===== config.mk =====
export PLATFORM = ihp-sg13g2
export DESIGN_NAME = y86_seq_ctrl_flat
export DESIGN_NICKNAME = d
export VERILOG_FILES = /design/src/rtl/y86_seq_ctrl_if.sv /design/src/rtl/y86_seq_ctrl.sv /design/src/flat_wrapper.sv
export SDC_FILE = /design/constraint.sdc
export NUM_CORES = 1
export LEC_CHECK = 0
export BUFFER_PORTS_ARGS = -buffer_cell sg13g2_buf_4
export CAP_MARGIN = 10
export CORE_MARGIN = 20
export CORE_UTILIZATION = 25
export CTS_BUF_LIST = sg13g2_buf_16
export CTS_CLUSTER_SIZE = 5
export DETAILED_ROUTE_END_ITERATION = 6
export GPL_ROUTABILITY_DRIVEN = 0
export HOLD_SLACK_MARGIN = 0.06
export PLACE_DENSITY = 0.49
export SLEW_MARGIN = 20
export SYNTH_ARGS = -nofsm -noshare
export SYNTH_HDL_FRONTEND = slang
export SYNTH_SLANG_ARGS = --single-unit

===== constraint.sdc =====
create_clock -name clk -period 3.2 [get_ports clk]
set_clock_uncertainty 0.05 [all_clocks]
set_input_delay 0.16 -clock clk [delete_from_list [all_inputs] [get_ports clk]]
set_output_delay 0.16 -clock clk [all_outputs]
set_load 0.005 [all_outputs]

===== src/rtl/y86_seq_ctrl_if.sv =====
// Handshake bundle between the Y86-64 stage sequencer and its fetch unit,
// data memory and stage logic.
interface y86_seq_ctrl_if;
    logic        fetch_done;
    logic [3:0]  icode;
    logic [63:0] valP;
    logic [63:0] valC;
    logic [63:0] valM;
    logic        cnd;
    logic        mem_ready;
    logic        dmem_error;
    logic        fetch_en;
    logic        decode_en;
    logic        exec_en;
    logic        mem_en;
    logic        wb_en;
    logic        pcupd_en;

    modport master (
        input  fetch_done, icode, valP, valC, valM, cnd, mem_ready, dmem_error,
        output fetch_en, decode_en, exec_en, mem_en, wb_en, pcupd_en
    );

    modport slave (
        output fetch_done, icode, valP, valC, valM, cnd, mem_ready, dmem_error,
        input  fetch_en, decode_en, exec_en, mem_en, wb_en, pcupd_en
    );
endinterface


===== src/rtl/y86_seq_ctrl.sv =====
// Sequential Y86-64 stage sequencer: owns the PC, steps one stage per state,
// waits on fetch/memory handshakes and reports Y86 status.
module y86_seq_ctrl #(
    parameter int IMEM_BITS = 640,
    parameter int TIMEOUT   = 16
) (
    input  logic                 clk,
    input  logic                 rst_n,
    input  logic                 start,
    input  logic [63:0]          start_pc,
    y86_seq_ctrl_if.master       bus,
    output logic [63:0]          pc,
    output logic [2:0]           stat,
    output logic                 busy,
    output logic [31:0]          cycle_cnt,
    output logic [31:0]          instr_cnt
);
    localparam int          WW       = $clog2(TIMEOUT + 1);
    localparam logic [WW-1:0] TO_LAST = WW'(TIMEOUT - 1);
    localparam logic [63:0] IMEM_LIM = 64'(IMEM_BITS);
    localparam logic [2:0]  ST_AOK   = 3'd1;
    localparam logic [2:0]  ST_HLT   = 3'd2;
    localparam logic [2:0]  ST_ADR   = 3'd3;
    localparam logic [2:0]  ST_INS   = 3'd4;

    typedef enum logic [3:0] {
        S_IDLE, S_FETCH, S_DECODE, S_EXECUTE, S_MEMORY,
        S_WRITEBACK, S_PCUPD, S_HALT, S_FAULT
    } state_t;

    state_t        state_q, state_d;
    logic [63:0]   pc_q, pc_d;
    logic [2:0]    stat_q, stat_d;
    logic [31:0]   cyc_q, cyc_d;
    logic [31:0]   ins_q, ins_d;
    logic [WW-1:0] wait_q, wait_d;
    logic [3:0]    icode_q, icode_d;
    logic [63:0]   valp_q, valp_d;
    logic [63:0]   valc_q, valc_d;
    logic [63:0]   valm_q, valm_d;
    logic          cnd_q, cnd_d;
    logic [63:0]   npc_s;

    // rmmovq, mrmovq, call, ret, pushq, popq touch data memory
    function automatic logic is_mem_f(input logic [3:0] ic);
        case (ic)
            4'h4, 4'h5, 4'h8, 4'h9, 4'hA, 4'hB: is_mem_f = 1'b1;
            default:                            is_mem_f = 1'b0;
        endcase
    endfunction

    function automatic logic is_busy_f(input state_t st);
        case (st)
            S_IDLE, S_HALT, S_FAULT: is_busy_f = 1'b0;
            default:                 is_busy_f = 1'b1;
        endcase
    endfunction

    function automatic logic [63:0] next_pc_f(input logic [3:0] ic, input logic c,
                                              input logic [63:0] p, input logic [63:0] k,
                                              input logic [63:0] m);
        case (ic)
            4'h7:    next_pc_f = c ? k : p;
            4'h8:    next_pc_f = k;
            4'h9:    next_pc_f = m;
            default: next_pc_f = p;
        endcase
    endfunction

    // State and datapath registers
    always_ff @(posedge clk or negedge rst_n) begin
        if (!rst_n) begin
            state_q <= S_IDLE;
            pc_q    <= 64'd0;
            stat_q  <= ST_AOK;
            cyc_q   <= 32'd0;
            ins_q   <= 32'd0;
            wait_q  <= '0;
            icode_q <= 4'd0;
            valp_q  <= 64'd0;
            valc_q  <= 64'd0;
            valm_q  <= 64'd0;
            cnd_q   <= 1'b0;
        end else begin
            state_q <= state_d;
            pc_q    <= pc_d;
            stat_q  <= stat_d;
            cyc_q   <= cyc_d;
            ins_q   <= ins_d;
            wait_q  <= wait_d;
            icode_q <= icode_d;
            valp_q  <= valp_d;
            valc_q  <= valc_d;
            valm_q  <= valm_d;
            cnd_q   <= cnd_d;
        end
    end

    // Next-state and register update logic
    always_comb begin
        state_d = state_q;
        pc_d    = pc_q;
        stat_d  = stat_q;
        ins_d   = ins_q;
        wait_d  = wait_q;
        icode_d = icode_q;
        valp_d  = valp_q;
        valc_d  = valc_q;
        valm_d  = valm_q;
        cnd_d   = cnd_q;
        npc_s   = next_pc_f(icode_q, cnd_q, valp_q, valc_q, valm_q);
        if (is_busy_f(state_q)) begin
            cyc_d = cyc_q + 32'd1;
        end else begin
            cyc_d = cyc_q;
        end

        case (state_q)
            S_IDLE, S_HALT, S_FAULT: begin
                if (start) begin
                    pc_d   = start_pc;
                    stat_d = ST_AOK;
                    cyc_d  = 32'd0;
                    ins_d  = 32'd0;
                    if (start_pc >= IMEM_LIM) begin
                        state_d = S_FAULT;
                        stat_d  = ST_ADR;
                    end else begin
                        state_d = S_FETCH;
                    end
                end else begin
                    state_d = state_q;
                end
            end
            S_FETCH: begin
                if (bus.fetch_done) begin
                    icode_d = bus.icode;
                    valp_d  = bus.valP;
                    valc_d  = bus.valC;
                    if (bus.icode == 4'h0) begin
                        state_d = S_HALT;
                        stat_d  = ST_HLT;
                    end else if (bus.icode > 4'hB) begin
                        state_d = S_FAULT;
                        stat_d  = ST_INS;
                    end else begin
                        state_d = S_DECODE;
                    end
                end else if (wait_q == TO_LAST) begin
                    state_d = S_FAULT;
                    stat_d  = ST_ADR;
                end else begin
                    wait_d = wait_q + 1'b1;
                end
            end
            S_DECODE:  state_d = S_EXECUTE;
            S_EXECUTE: begin
                cnd_d   = bus.cnd;
                state_d = S_MEMORY;
            end
            S_MEMORY: begin
                if (!is_mem_f(icode_q)) begin
                    state_d = S_WRITEBACK;
                end else if (bus.mem_ready) begin
                    valm_d = bus.valM;
                    if (bus.dmem_error) begin
                        state_d = S_FAULT;
                        stat_d  = ST_ADR;
                    end else begin
                        state_d = S_WRITEBACK;
                    end
                end else if (wait_q == TO_LAST) begin
                    state_d = S_FAULT;
                    stat_d  = ST_ADR;
                end else begin
                    wait_d = wait_q + 1'b1;
                end
            end
            S_WRITEBACK: state_d = S_PCUPD;
            S_PCUPD: begin
                pc_d  = npc_s;
                ins_d = ins_q + 32'd1;
                if (npc_s >= IMEM_LIM) begin
                    state_d = S_FAULT;
                    stat_d  = ST_ADR;
                end else begin
                    state_d = S_FETCH;
                end
            end
            default: begin
                state_d = S_IDLE;
            end
        endcase

        // a restart re-arms the wait counter even when FAULT re-enters FAULT
        if ((state_d != state_q) || (!is_busy_f(state_q) && start)) begin
            wait_d = '0;
        end else begin
            wait_d = wait_d;
        end
    end

    // Moore stage enables and status outputs
    always_comb begin
        bus.fetch_en  = 1'b0;
        bus.decode_en = 1'b0;
        bus.exec_en   = 1'b0;
        bus.mem_en    = 1'b0;
        bus.wb_en     = 1'b0;
        bus.pcupd_en  = 1'b0;
        case (state_q)
            S_FETCH:     bus.fetch_en  = 1'b1;
            S_DECODE:    bus.decode_en = 1'b1;
            S_EXECUTE:   bus.exec_en   = 1'b1;
            S_MEMORY:    bus.mem_en    = is_mem_f(icode_q);
            S_WRITEBACK: bus.wb_en     = 1'b1;
            S_PCUPD:     bus.pcupd_en  = 1'b1;
            default:     bus.fetch_en  = 1'b0;
        endcase
        busy      = is_busy_f(state_q);
        pc        = pc_q;
        stat      = stat_q;
        cycle_cnt = cyc_q;
        instr_cnt = ins_q;
    end
endmodule


===== src/flat_wrapper.sv =====
// flat-port wrapper written by rule: the top's interface ports become plain ports
module y86_seq_ctrl_flat 
#(
    parameter int IMEM_BITS = 640,
    parameter int TIMEOUT   = 16
)
  (clk, rst_n, start, start_pc, pc, stat, busy, cycle_cnt, instr_cnt, bus_fetch_done, bus_icode, bus_valP, bus_valC, bus_valM, bus_cnd, bus_mem_ready, bus_dmem_error, bus_fetch_en, bus_decode_en, bus_exec_en, bus_mem_en, bus_wb_en, bus_pcupd_en);
  y86_seq_ctrl_if bus_i ();
  input  logic clk;
  input  logic rst_n;
  input  logic start;
  input  logic [63:0] start_pc;
  output logic [63:0] pc;
  output logic [2:0] stat;
  output logic busy;
  output logic [31:0] cycle_cnt;
  output logic [31:0] instr_cnt;
  input wire logic [$bits(bus_i.fetch_done)-1:0] bus_fetch_done;
  input wire logic [$bits(bus_i.icode)-1:0] bus_icode;
  input wire logic [$bits(bus_i.valP)-1:0] bus_valP;
  input wire logic [$bits(bus_i.valC)-1:0] bus_valC;
  input wire logic [$bits(bus_i.valM)-1:0] bus_valM;
  input wire logic [$bits(bus_i.cnd)-1:0] bus_cnd;
  input wire logic [$bits(bus_i.mem_ready)-1:0] bus_mem_ready;
  input wire logic [$bits(bus_i.dmem_error)-1:0] bus_dmem_error;
  output wire logic [$bits(bus_i.fetch_en)-1:0] bus_fetch_en;
  output wire logic [$bits(bus_i.decode_en)-1:0] bus_decode_en;
  output wire logic [$bits(bus_i.exec_en)-1:0] bus_exec_en;
  output wire logic [$bits(bus_i.mem_en)-1:0] bus_mem_en;
  output wire logic [$bits(bus_i.wb_en)-1:0] bus_wb_en;
  output wire logic [$bits(bus_i.pcupd_en)-1:0] bus_pcupd_en;
  assign bus_i.fetch_done = bus_fetch_done;
  assign bus_i.icode = bus_icode;
  assign bus_i.valP = bus_valP;
  assign bus_i.valC = bus_valC;
  assign bus_i.valM = bus_valM;
  assign bus_i.cnd = bus_cnd;
  assign bus_i.mem_ready = bus_mem_ready;
  assign bus_i.dmem_error = bus_dmem_error;
  assign bus_fetch_en = bus_i.fetch_en;
  assign bus_decode_en = bus_i.decode_en;
  assign bus_exec_en = bus_i.exec_en;
  assign bus_mem_en = bus_i.mem_en;
  assign bus_wb_en = bus_i.wb_en;
  assign bus_pcupd_en = bus_i.pcupd_en;
  y86_seq_ctrl #(.IMEM_BITS(IMEM_BITS), .TIMEOUT(TIMEOUT)) u_core (.clk(clk), .rst_n(rst_n), .start(start), .start_pc(start_pc), .bus(bus_i), .pc(pc), .stat(stat), .busy(busy), .cycle_cnt(cycle_cnt), .instr_cnt(instr_cnt));
endmodule

# Word-level counts from Yosys, hierarchy flattened
# Cells that the tools add are included.
# classes
shifts,0
n_addsub,3
order_cmp,3
bitwise_logic,0
n_eq_ne,25
multipliers,0
muxes,46
n_div,0
reduce_logical,14
# op_table
op,n
$pmux 64 s3,1
$ge 64x10->1 const B,2
$mux 32,4
$mux 64,2
$pmux 64 s2,1
$add 32x1->32 const B,2
$pmux 32 s2,1
$mux 4,10
$eq 4x3->1 const B,7
$pmux 4 s7,1
$mux 3,9
$mux 5,5
$eq 4x4->1 const B,5
$pmux 3 s4,1
$pmux 5 s2,1
$mux 1,9
$eq 4x2->1 const B,2
$logic_not 4->1,2
$ne 3x2->1 const B,2
$reduce_and 6->1,1
$reduce_or 6->1,1
$add 5x1->5 const B,1
$eq 5x4->1 const B,1
$eq 4x1->1 const B,1
other kinds (17),19
# totals
memories,0
latchBits,0
reg_bits,337
output_inout_bits,138
rom_bits,0
wordCells,102
ramBits,0

# Longest topological paths before layout
# Gate-level depths: netlist of run 1.
# logic_depth
word_depth,10
mapped_depth,13

# Least setup slack after synthesis of run 1
# Ideal clock, no wire load.
# synth_path
path_kind,reg-to-reg
startpoint,register u_core.ins_q[0] (netlist: u_core.instr_cnt[0])
endpoint,register u_core.ins_q[31] (netlist: u_core.instr_cnt[31])
stages_incl_launch_ff,12
n_path_buf,3
setup_time_ns,0.116
path_slack_ns,1.380
arrival_time_ns,1.655
required_ns,3.034
path_cell_list,dfrbpq_1 > buf_8 > and4_1 > buf_8 > nand4_1 > nor4_1 > nand4_1 > buf_2 > nor4_2 > nand4_1 > mux2_1 > inv_1
# synth_via
elab_chain_len,2
# synth_lines
item,line,rtl
start: declaration,y86_seq_ctrl.sv:35,"logic [31:0] ins_q, ins_d;"
start signal: assignment,y86_seq_ctrl.sv:89,ins_q <= ins_d;
$add 32x1->32,y86_seq_ctrl.sv:182,ins_d = ins_q + 32'd1;
$pmux 32 s2,y86_seq_ctrl.sv:118,case (state_q)
# No other way between the ends.
# A chain may end at the register's enable or synchronous reset.

# Worst setup path in the final report of run 1
# layout_path
startpoint,register u_core.icode_q[3]
endpoint,register u_core.stat_q[2] (netlist: u_core.stat[2])
# layout_via
elab_chain_len,6
word_cells_on_any_way,15
# layout_lines
item,line,rtl
start: declaration,y86_seq_ctrl.sv:37,"logic [3:0] icode_q, icode_d;"
start signal: assignment,y86_seq_ctrl.sv:91,icode_q <= icode_d;
branches (longest 5 deep; another with $ge 64x10->1),--,
$reduce_and 6->1 (no source line) *,--,
end signal: assignment,y86_seq_ctrl.sv:87,stat_q <= stat_d;
end: declaration,y86_seq_ctrl.sv:33,"logic [2:0] stat_q, stat_d;"
# Every way passes the cells marked *. The select of a mux whose other input is x is not followed.

==> results of run 1 <==
cell families after synthesis:
logic type             count (synthesis)  synth area share, %
AO/OA/AOI/OAI                        291                 10.7
flip-flops                           337                 58.7
multiplexers                         212                 13.7
AND/OR/NAND/NOR                      390                 12.7
XOR/XNOR                              10                0.516
buffers and inverters                134                 3.68
registers in the layout (all words and copies together), names as in the netlist:
register          flops
u_core.cnd_q          1
u_core.cycle_cnt     32
u_core.valp_q        64
u_core.stat           3
u_core.wait_q         5
u_core.valm_q        64
u_core.valc_q        64
u_core.pc            64
u_core.instr_cnt     32
u_core.icode_q        4
u_core.state_q        4
final cells by class:
class                   instances  area [sq um]  area share (%)
clock buffers                  97          4400            10.2
clock inverters                 1          10.9          0.0253
inverters                      40           220           0.510
multi-input cells             903         10600            24.6
flip-flops and latches        337         16500            38.3
repair buffers                829         11300            26.3
final timing paths:
check | startpoint | end | slack, ns | cells past startpoint
worst max-delay path | u_core.icode_q[3] | u_core.stat[2] | 0.44 | 10
worst min-delay path | rst_n | u_core.valc_q[12] | 0.16 | 2
worst max register to register | u_core.icode_q[3] | u_core.stat[2] | 0.44 | 10
worst min register to register | u_core.cycle_cnt[31] | u_core.cycle_cnt[31] | 0.25 | 1
max in group asynchronous | rst_n | u_core.pc[57] | 2.04 | 5
min in group clk | start | u_core.cycle_cnt[2] | 0.16 | 4
per-stage QoR:
stage | util, % | std cells | cell area (sq um) | power, mW | worst slack, ns
after floorplan | - | 1374 | 28100 | 10.1 | 1.38
after global placement | 30.9 | 1848 | 34400 | 12.1 | 0.464
after detailed placement | 30.9 | 1848 | 34400 | 12.1 | 0.433
after CTS | 38.7 | 2207 | 43100 | 18.4 | 0.414
after global routing | 38.7 | 2207 | 43100 | 19.0 | 0.266
final | 38.7 | 2207 | 43100 | 18.4 | 0.440
worst max-delay path, delay by kind of cell (launching register included):
kind | cells | cell delay [ns]
AND/OR/NAND/NOR | 5 | 1.41
AO/OA/AOI/OAI | 3 | 0.58
buffers and inverters | 2 | 0.39
flip-flops | 1 | 0.19
synth_stat cells (6+ instances only):
| cell | n | share of area [%] |
|---|---|---|
| dfrbpq_1 | 337 | 59 |
| mux2_1 | 211 | 14 |
| a22oi_1 | 114 | 4.4 |
| o21ai_1 | 81 | 2.6 |
| nand2b_1 | 80 | 2.6 |
| buf_1 | 78 | 2.0 |
| nand2_1 | 65 | 1.7 |
| a21oi_1 | 58 | 1.9 |
| nand3_1 | 53 | 1.7 |
| nand4_1 | 45 | 1.7 |
| inv_1 | 39 | 0.75 |
| nor2_1 | 39 | 1.0 |
| nor2b_1 | 27 | 0.87 |
| nor4_1 | 23 | 0.89 |
| a221oi_1 | 21 | 1.1 |
| nor3_1 | 19 | 0.61 |
| a21o_1 | 17 | 0.77 |
| and2_1 | 15 | 0.48 |
| and4_1 | 7 | 0.36 |
| buf_4 | 6 | 0.31 |
routing by layer:
layer | GRT usage, % | share of wire [%] | up-vias
Metal1 | - | - | 6947
Metal2 | 18.5 | 46 | 6701
Metal3 | 16.5 | 52 | 234
Metal4 | 0.151 | 1.8 | 12
Metal5 | 0 | 0.11 | -
report_power, final:
part	switching, mW	internal [mW]	total (mW)
Clock	1.71	4.39	6.10
Combinational	1.79	1.93	3.72
Sequential	0.762	7.80	8.57
Total	4.26	14.1	18.4
==> metrics, run 1 <==
crit path max fanout=8; final hold violations=0; Die W=376 microns; VDD IR-drop max=about 4.5 mV; fraction of layout instances using a drive strength above 1=23.6%; CTS clk-pin slew, worst paths=0.02 ns; Crit Path Class=reg2reg; Total Routed Length=96700 microns; Initial Util=25.3%; Synth Cell Area=28100 sq um; Root Driver=buf_16; largest net degree at the start of global routing=17; register area share after synthesis=58.7%; Bufs on Longest Clock Path=3; nature of the critical path startpoint=flip-flop; pins over their fanout limit=1; Setup Fix Bufs, Post-CTS=0; most common cell after layout, fill and taps aside=buf_4; Max-Cap Viols=0; core area=111000 sq um; Synth cell types=36; Slew HR=between 70% and 80%; vias=13.9k; gr usage total=8.78%; RSZ-0062 raised after global routing=no; Core Rows=88; Resize count post-CTS=0; critical path arrival=2.90 ns; Antenna diodes=0; Avg Cell Area, Syn=20.5 sq um; power per cell area=427 nW/um^2; DRC viols=0; fill cell count=6637; cell chain of the critical path=nor2b_1, a22oi_1, buf_1, buf_1, a22oi_1, nand4_1, nor4_1, nand4_1, or3_1, a21oi_1; chip height=between 300 and 400 microns; status=finished with violations; WL/cell=around 44 microns; H-Tree Depth=4; Setup TNS=0 ns; Worst-Margin Slew=around 0.58 ns; Mapped Cells=roughly 1.4k; peak per-stage delay on the critical path=0.41 ns; global route overflow=0; failing checks=fanout limit; Critical Path RT=3.34 ns; Yosys warning count=1; Max Fclk=between 300 and 400 MHz; fin crit share=~86%; Worst path slowest cell=nor4_1; flop and latch count out of synthesis=~340; wl on Metal2=44500 microns; CTS Buf Count=85; Final setup violation count=0; Crit. End Element=flip-flop; Iter 0 DRT Violations=~620; Metal3 WL=50400 microns; syn nets=between 1.5k and 2k; hold slack=0.157 ns; DRT Pass-1 Iters=4; die area=~140000 sq um; PortBufs=around 400; Hold-fix buffers, CTS=261; TritonCTS clock tree=built; post-route ant nets=0; Sink Count=337; Pleak=4710 nW; # IOs=405; Hold Path Class=in2async; Final #Nets=between 2k and 2.5k; post-DP HPWL=just under 80000 microns; via/cell ratio=6.30; Metal4 WL=1740 microns; min Tclk post-route=2.76 ns; tapcell count=0; commonest non-fill, non-tap cells in the layout=buf_4, dfrbpq_1, dlygate4sd3_1; ys flop type=dfrbpq_1; Slew Viols, Final=0; initial antenna violation count=1; area grow syn2layout=53.1%; worst-skew pair later-pin latency=about 0.33 ns; vias in the first global route=around 15k; first-pass GRT wire length=134000 microns
(Power assumes the default switching activity.)
==> run 2, diff against run 1 <==
BUFFER_PORTS_ARGS = not set   (was -buffer_cell sg13g2_buf_4)
DONT_BUFFER_PORTS = 1   (was not set)
PLACE_DENSITY = 0.45   (was 0.49)
==> metrics, run 2 (same netlist as run 1, synthesis figures left out) <==
crit path max fanout=8; Resize count post-CTS=0; Total Routed Length=between 90000 and 100000 microns; Max-Cap Viols=0; global route overflow=0; Metal3 WL=49000 microns; pins over their fanout limit=1; DRC viols=0; VDD IR-drop max=slightly below 6 mV; vias in the first global route=13.3k; via/cell ratio=7.05; core area=111000 sq um; CTS clk-pin slew, worst paths=0.02 ns; most common cell after layout, fill and taps aside=dfrbpq_1; final hold violations=20; fin crit share=80.0%; worst reg2reg path depth=11; Sink Count=337; Hold-fix buffers, CTS=263; Critical Path RT=3.35 ns; post-route ant nets=0; PortBufs=0; DRT Pass-1 Iters=5; chip height=376 microns; Bufs on Longest Clock Path=3; worst r2r src=u_core.icode_q[3]; status=finished with violations; Worst-Margin Slew=about 0.6 ns; commonest non-fill, non-tap cells in the layout=dfrbpq_1, dlygate4sd3_1, mux2_1; TritonCTS clock tree=built; post-DP HPWL=72600 microns; CP dominant cell by count=buf_1; area grow syn2layout=31.3%; Iter 0 DRT Violations=around 830; largest net degree at the start of global routing=~340; Crit. End Element=flip-flop; wl on Metal2=41400 microns; WL/cell=53.0 microns; peak per-stage delay on the critical path=0.33 ns; Slew HR=76.0%; nature of the critical path startpoint=flip-flop; initial antenna violation count=9; Final #Nets=2012; worst-skew pair later-pin latency=0.34 ns; tapcell count=0; Final Util=between 30 and 40%; cell chain of the critical path=nor2b_1, a22oi_1, buf_1, buf_1, buf_1, a22oi_1, nand4_1, nor4_1, nand4_1, or3_1, a21oi_1; min Tclk post-route=2.56 ns; Pleak=4980 nW; Setup TNS=0 ns; die area=141000 sq um; H-Tree Depth=4; Core Rows=just under 90; # IOs=405; Setup Fix Bufs, Post-CTS=0; Initial Util=between 20% and 30%; Slew Viols, Final=0; CTS Buf Count=85; RSZ-0062 raised after global routing=no; Root Driver=buf_16; fraction of layout instances using a drive strength above 1=6.38%; Max Fclk=391 MHz; vias=between 10k and 15k; failing checks=hold timing, fanout limit; Final setup violation count=0; hold slack=-0.0315 ns; Metal4 WL=between 2000 and 3000 microns; Hold Path Class=in2async; Worst path slowest cell=nor4_1; critical path arrival=2.71 ns; Crit Path Class=reg2reg; Die W=376 microns; first-pass GRT wire length=127000 microns; power per cell area=480 nW/um^2; worst r2r dst=u_core.stat[2]; reg2reg setup slack=0.64 ns; gr usage total=8.48%
[run 2: metrics by stage]
stage / setup slack (ns) / area, sq um / hold slack, ns / power [mW] / std cells
after floorplan: 1.38 / 28100 / 0.206 / 10.1 / 1374
after global routing: 0.531 / 36900 / 0.0764 / 18.3 / 1756
after detailed placement: 0.730 / 28200 / 0.232 / 11.4 / 1394
after CTS: 0.763 / 36900 / 0.0777 / 17.7 / 1755
after global placement: 0.782 / 28200 / 0.219 / 11.4 / 1394
final: 0.641 / 36900 / -0.0315 / 17.7 / 1765
[run 2: how the worst max path moves through the flow]
stage                                 endpoint  depth (start not counted)           startpoint  slack [ns]
after floorplan           u_core.instr_cnt[31]                         11  u_core.instr_cnt[0]        1.38
after global placement          u_core.stat[0]                         11    u_core.icode_q[3]        0.78
after detailed placement        u_core.stat[2]                         11    u_core.icode_q[3]        0.73
after CTS                    u_core.state_q[0]                         11    u_core.icode_q[3]        0.76
after global routing         u_core.state_q[0]                         11    u_core.icode_q[2]        0.53
final                           u_core.stat[2]                         11    u_core.icode_q[3]        0.64
[run 2: critical path, delay by kind of cell, from the launching register on]
kind                   cells  cell delay, ns
DFF                        1            0.19
and+or+nand+nor            5            1.15
buffers and inverters      3            0.55
AOI/OAI and AO/OA          3            0.52
[run 2: area by class of cell]
class                   instances  area, sq um
diodes                          9         49.0
clock buffers                  97         4400
clock inverters                 1         10.9
fillers                      6925        74500
inverters                      40          220
multi-input cells             903        10600
flip-flops and latches        337        16500
repair buffers                378         5160
[run 2: power by group]
part | internal (mW) | switching, mW
Sequential | 7.81 | 0.963
Clock | 4.39 | 1.74
Combinational | 1.40 | 1.43
Total | 13.6 | 4.13
[run 2: metal layers]
metal	vias up	global-route usage (%)	part of all wire, %
Metal2	5999	17.9	44
Metal1	6058	-	-
Metal4	32	0.0802	2.7
Metal5	-	0.106	0.58
Metal3	355	15.9	52
==> run 3, diff against run 2 <==
clock period = 2.4 ns   (was 3.2 ns; I/O delays follow)
==> metrics, run 3 (same netlist as run 1, synthesis figures left out) <==
setup slack after layout=0.165 ns; Critical Path RT=2.55 ns; Crit. End Element=flip-flop; TritonCTS clock tree=built; Pwr Total=approximately 24 mW; fraction of layout instances using a drive strength above 1=between 7 and 8%; VDD IR-drop max=8.35 mV; tapcell count=0; Hold Path Class=in2async; DP Area=28400 sq um; CTS Buf Count=85; Setup TNS=0 ns; Crit Path Class=reg2reg; die area=141000 sq um; Final Util=33.4%; vias=12.6k; Sink Count=337; peak per-stage delay on the critical path=0.23 ns; PortBufs=0; RSZ-0062 raised after global routing=no; Final Non-Filler Cells=1793; global route overflow=0; H-Tree Depth=4; gr usage total=8.57%; DP Worst Slack=0.112 ns; # IOs=405; Total Routed Length=94000 microns; Slew HR=between 70% and 80%; first-pass GRT wire length=128000 microns; Core Rows=88; largest net degree at the start of global routing=338; Die W=376 microns; CTS clk-pin slew, worst paths=0.02 ns; final hold violations=47; core area=between 100000 and 150000 sq um; Slew Viols, Final=0; initial antenna violation count=10; chip height=376 microns; Iter 0 DRT Violations=770; WL/cell=52.4 microns; Final #Nets=between 2k and 2.5k; worst r2r src=u_core.icode_q[2]; crit path max fanout=7; critical path arrival=2.38 ns; commonest non-fill, non-tap cells in the layout=dfrbpq_1, dlygate4sd3_1, mux2_1; DRT Pass-1 Iters=5; post-route cell area=37300 sq um; status=finished with violations; wl on Metal2=41700 microns; worst-skew pair later-pin latency=0.33 ns; Max-Cap Viols=0; DRC viols=0; worst reg2reg path depth=11; Root Driver=buf_16; cell chain of the critical path=nor2b_1, a22oi_1, buf_4, buf_2, buf_1, a22oi_1, nand4_1, nor4_2, nand4_1, or3_1, a22oi_1; reg2reg setup slack=0.17 ns; via/cell ratio=7.05; min Tclk post-route=2.23 ns; Bufs on Longest Clock Path=3; hold slack=-0.0754 ns; area grow syn2layout=32.4%; post-route ant nets=0; Inst Count DP=roughly 1.4k; failing checks=hold timing, fanout limit; Metal4 WL=2550 microns; Max Fclk=447 MHz; Metal3 WL=49200 microns; most common cell after layout, fill and taps aside=dfrbpq_1; nature of the critical path startpoint=flip-flop; Final setup violation count=0; CP dominant cell by count=a22oi_1; post-DP HPWL=73400 microns; fin crit share=between 90% and 100%; power per cell area=637 nW/um^2; pins over their fanout limit=1; worst r2r dst=u_core.stat[0]; Initial Util=25.3%; vias in the first global route=13.2k; Pleak=4960 nW; Worst-Margin Slew=0.516 ns; Worst path slowest cell=nand4_1
[run 3: routing by layer]
metal	vias up	share of wire, %	GRT usage [%]
Metal5	-	0.58	0.125
Metal4	32	2.7	0.279
Metal3	314	52	16.2
Metal2	6178	44	17.7
Metal1	6123	-	-
[run 3: what timing repair did]
| action | 4_1_cts | 5_1_grt |
|---|---|---|
| hold endpoints to repair | 269 | 0 |
| hold buffers | 265 | 0 |
| setup endpoints to repair | 0 | 4 |
| setup buffers | 0 | 1 |
| gates resized for setup | 0 | 5 |
[run 3: how the worst max path moves through the flow]
stage | slack (ns) | to | startpoint
global route | 0.006 | u_core.stat[0] | u_core.icode_q[2]
finish | 0.17 | u_core.stat[0] | u_core.icode_q[2]
detailed placement | 0.11 | u_core.stat[0] | u_core.icode_q[3]
global placement | 0.18 | u_core.stat[0] | u_core.icode_q[3]
CTS | 0.11 | u_core.stat[0] | u_core.icode_q[3]
floorplan | 0.58 | u_core.instr_cnt[31] | u_core.instr_cnt[0]
[run 3: worst max-delay path, delay by kind of cell, from the launching register on]
| family | cells | cell delay (ns) |
|---|---|---|
| flops | 1 | 0.19 |
| buf+inv | 3 | 0.41 |
| compound gates | 3 | 0.42 |
| simple gates | 5 | 1.03 |
[run 3: report_power, final]
| part | internal (mW) | switching, mW |
|---|---|---|
| Combinational | 1.92 | 1.92 |
| Sequential | 10.4 | 1.31 |
| Clock | 5.85 | 2.32 |
| Total | 18.2 | 5.55 |
[run 3: cell type report]
| class | instances | area (sq um) |
|---|---|---|
| Fill cell | 6939 | 74200 |
| Sequential cell | 337 | 16500 |
| Multi-Input combinational cell | 903 | 10600 |
| Timing Repair Buffer | 404 | 5430 |
| Clock buffer | 97 | 4400 |
| Inverter | 40 | 220 |
| Antenna cell | 11 | 59.9 |
| Clock inverter | 1 | 10.9 |
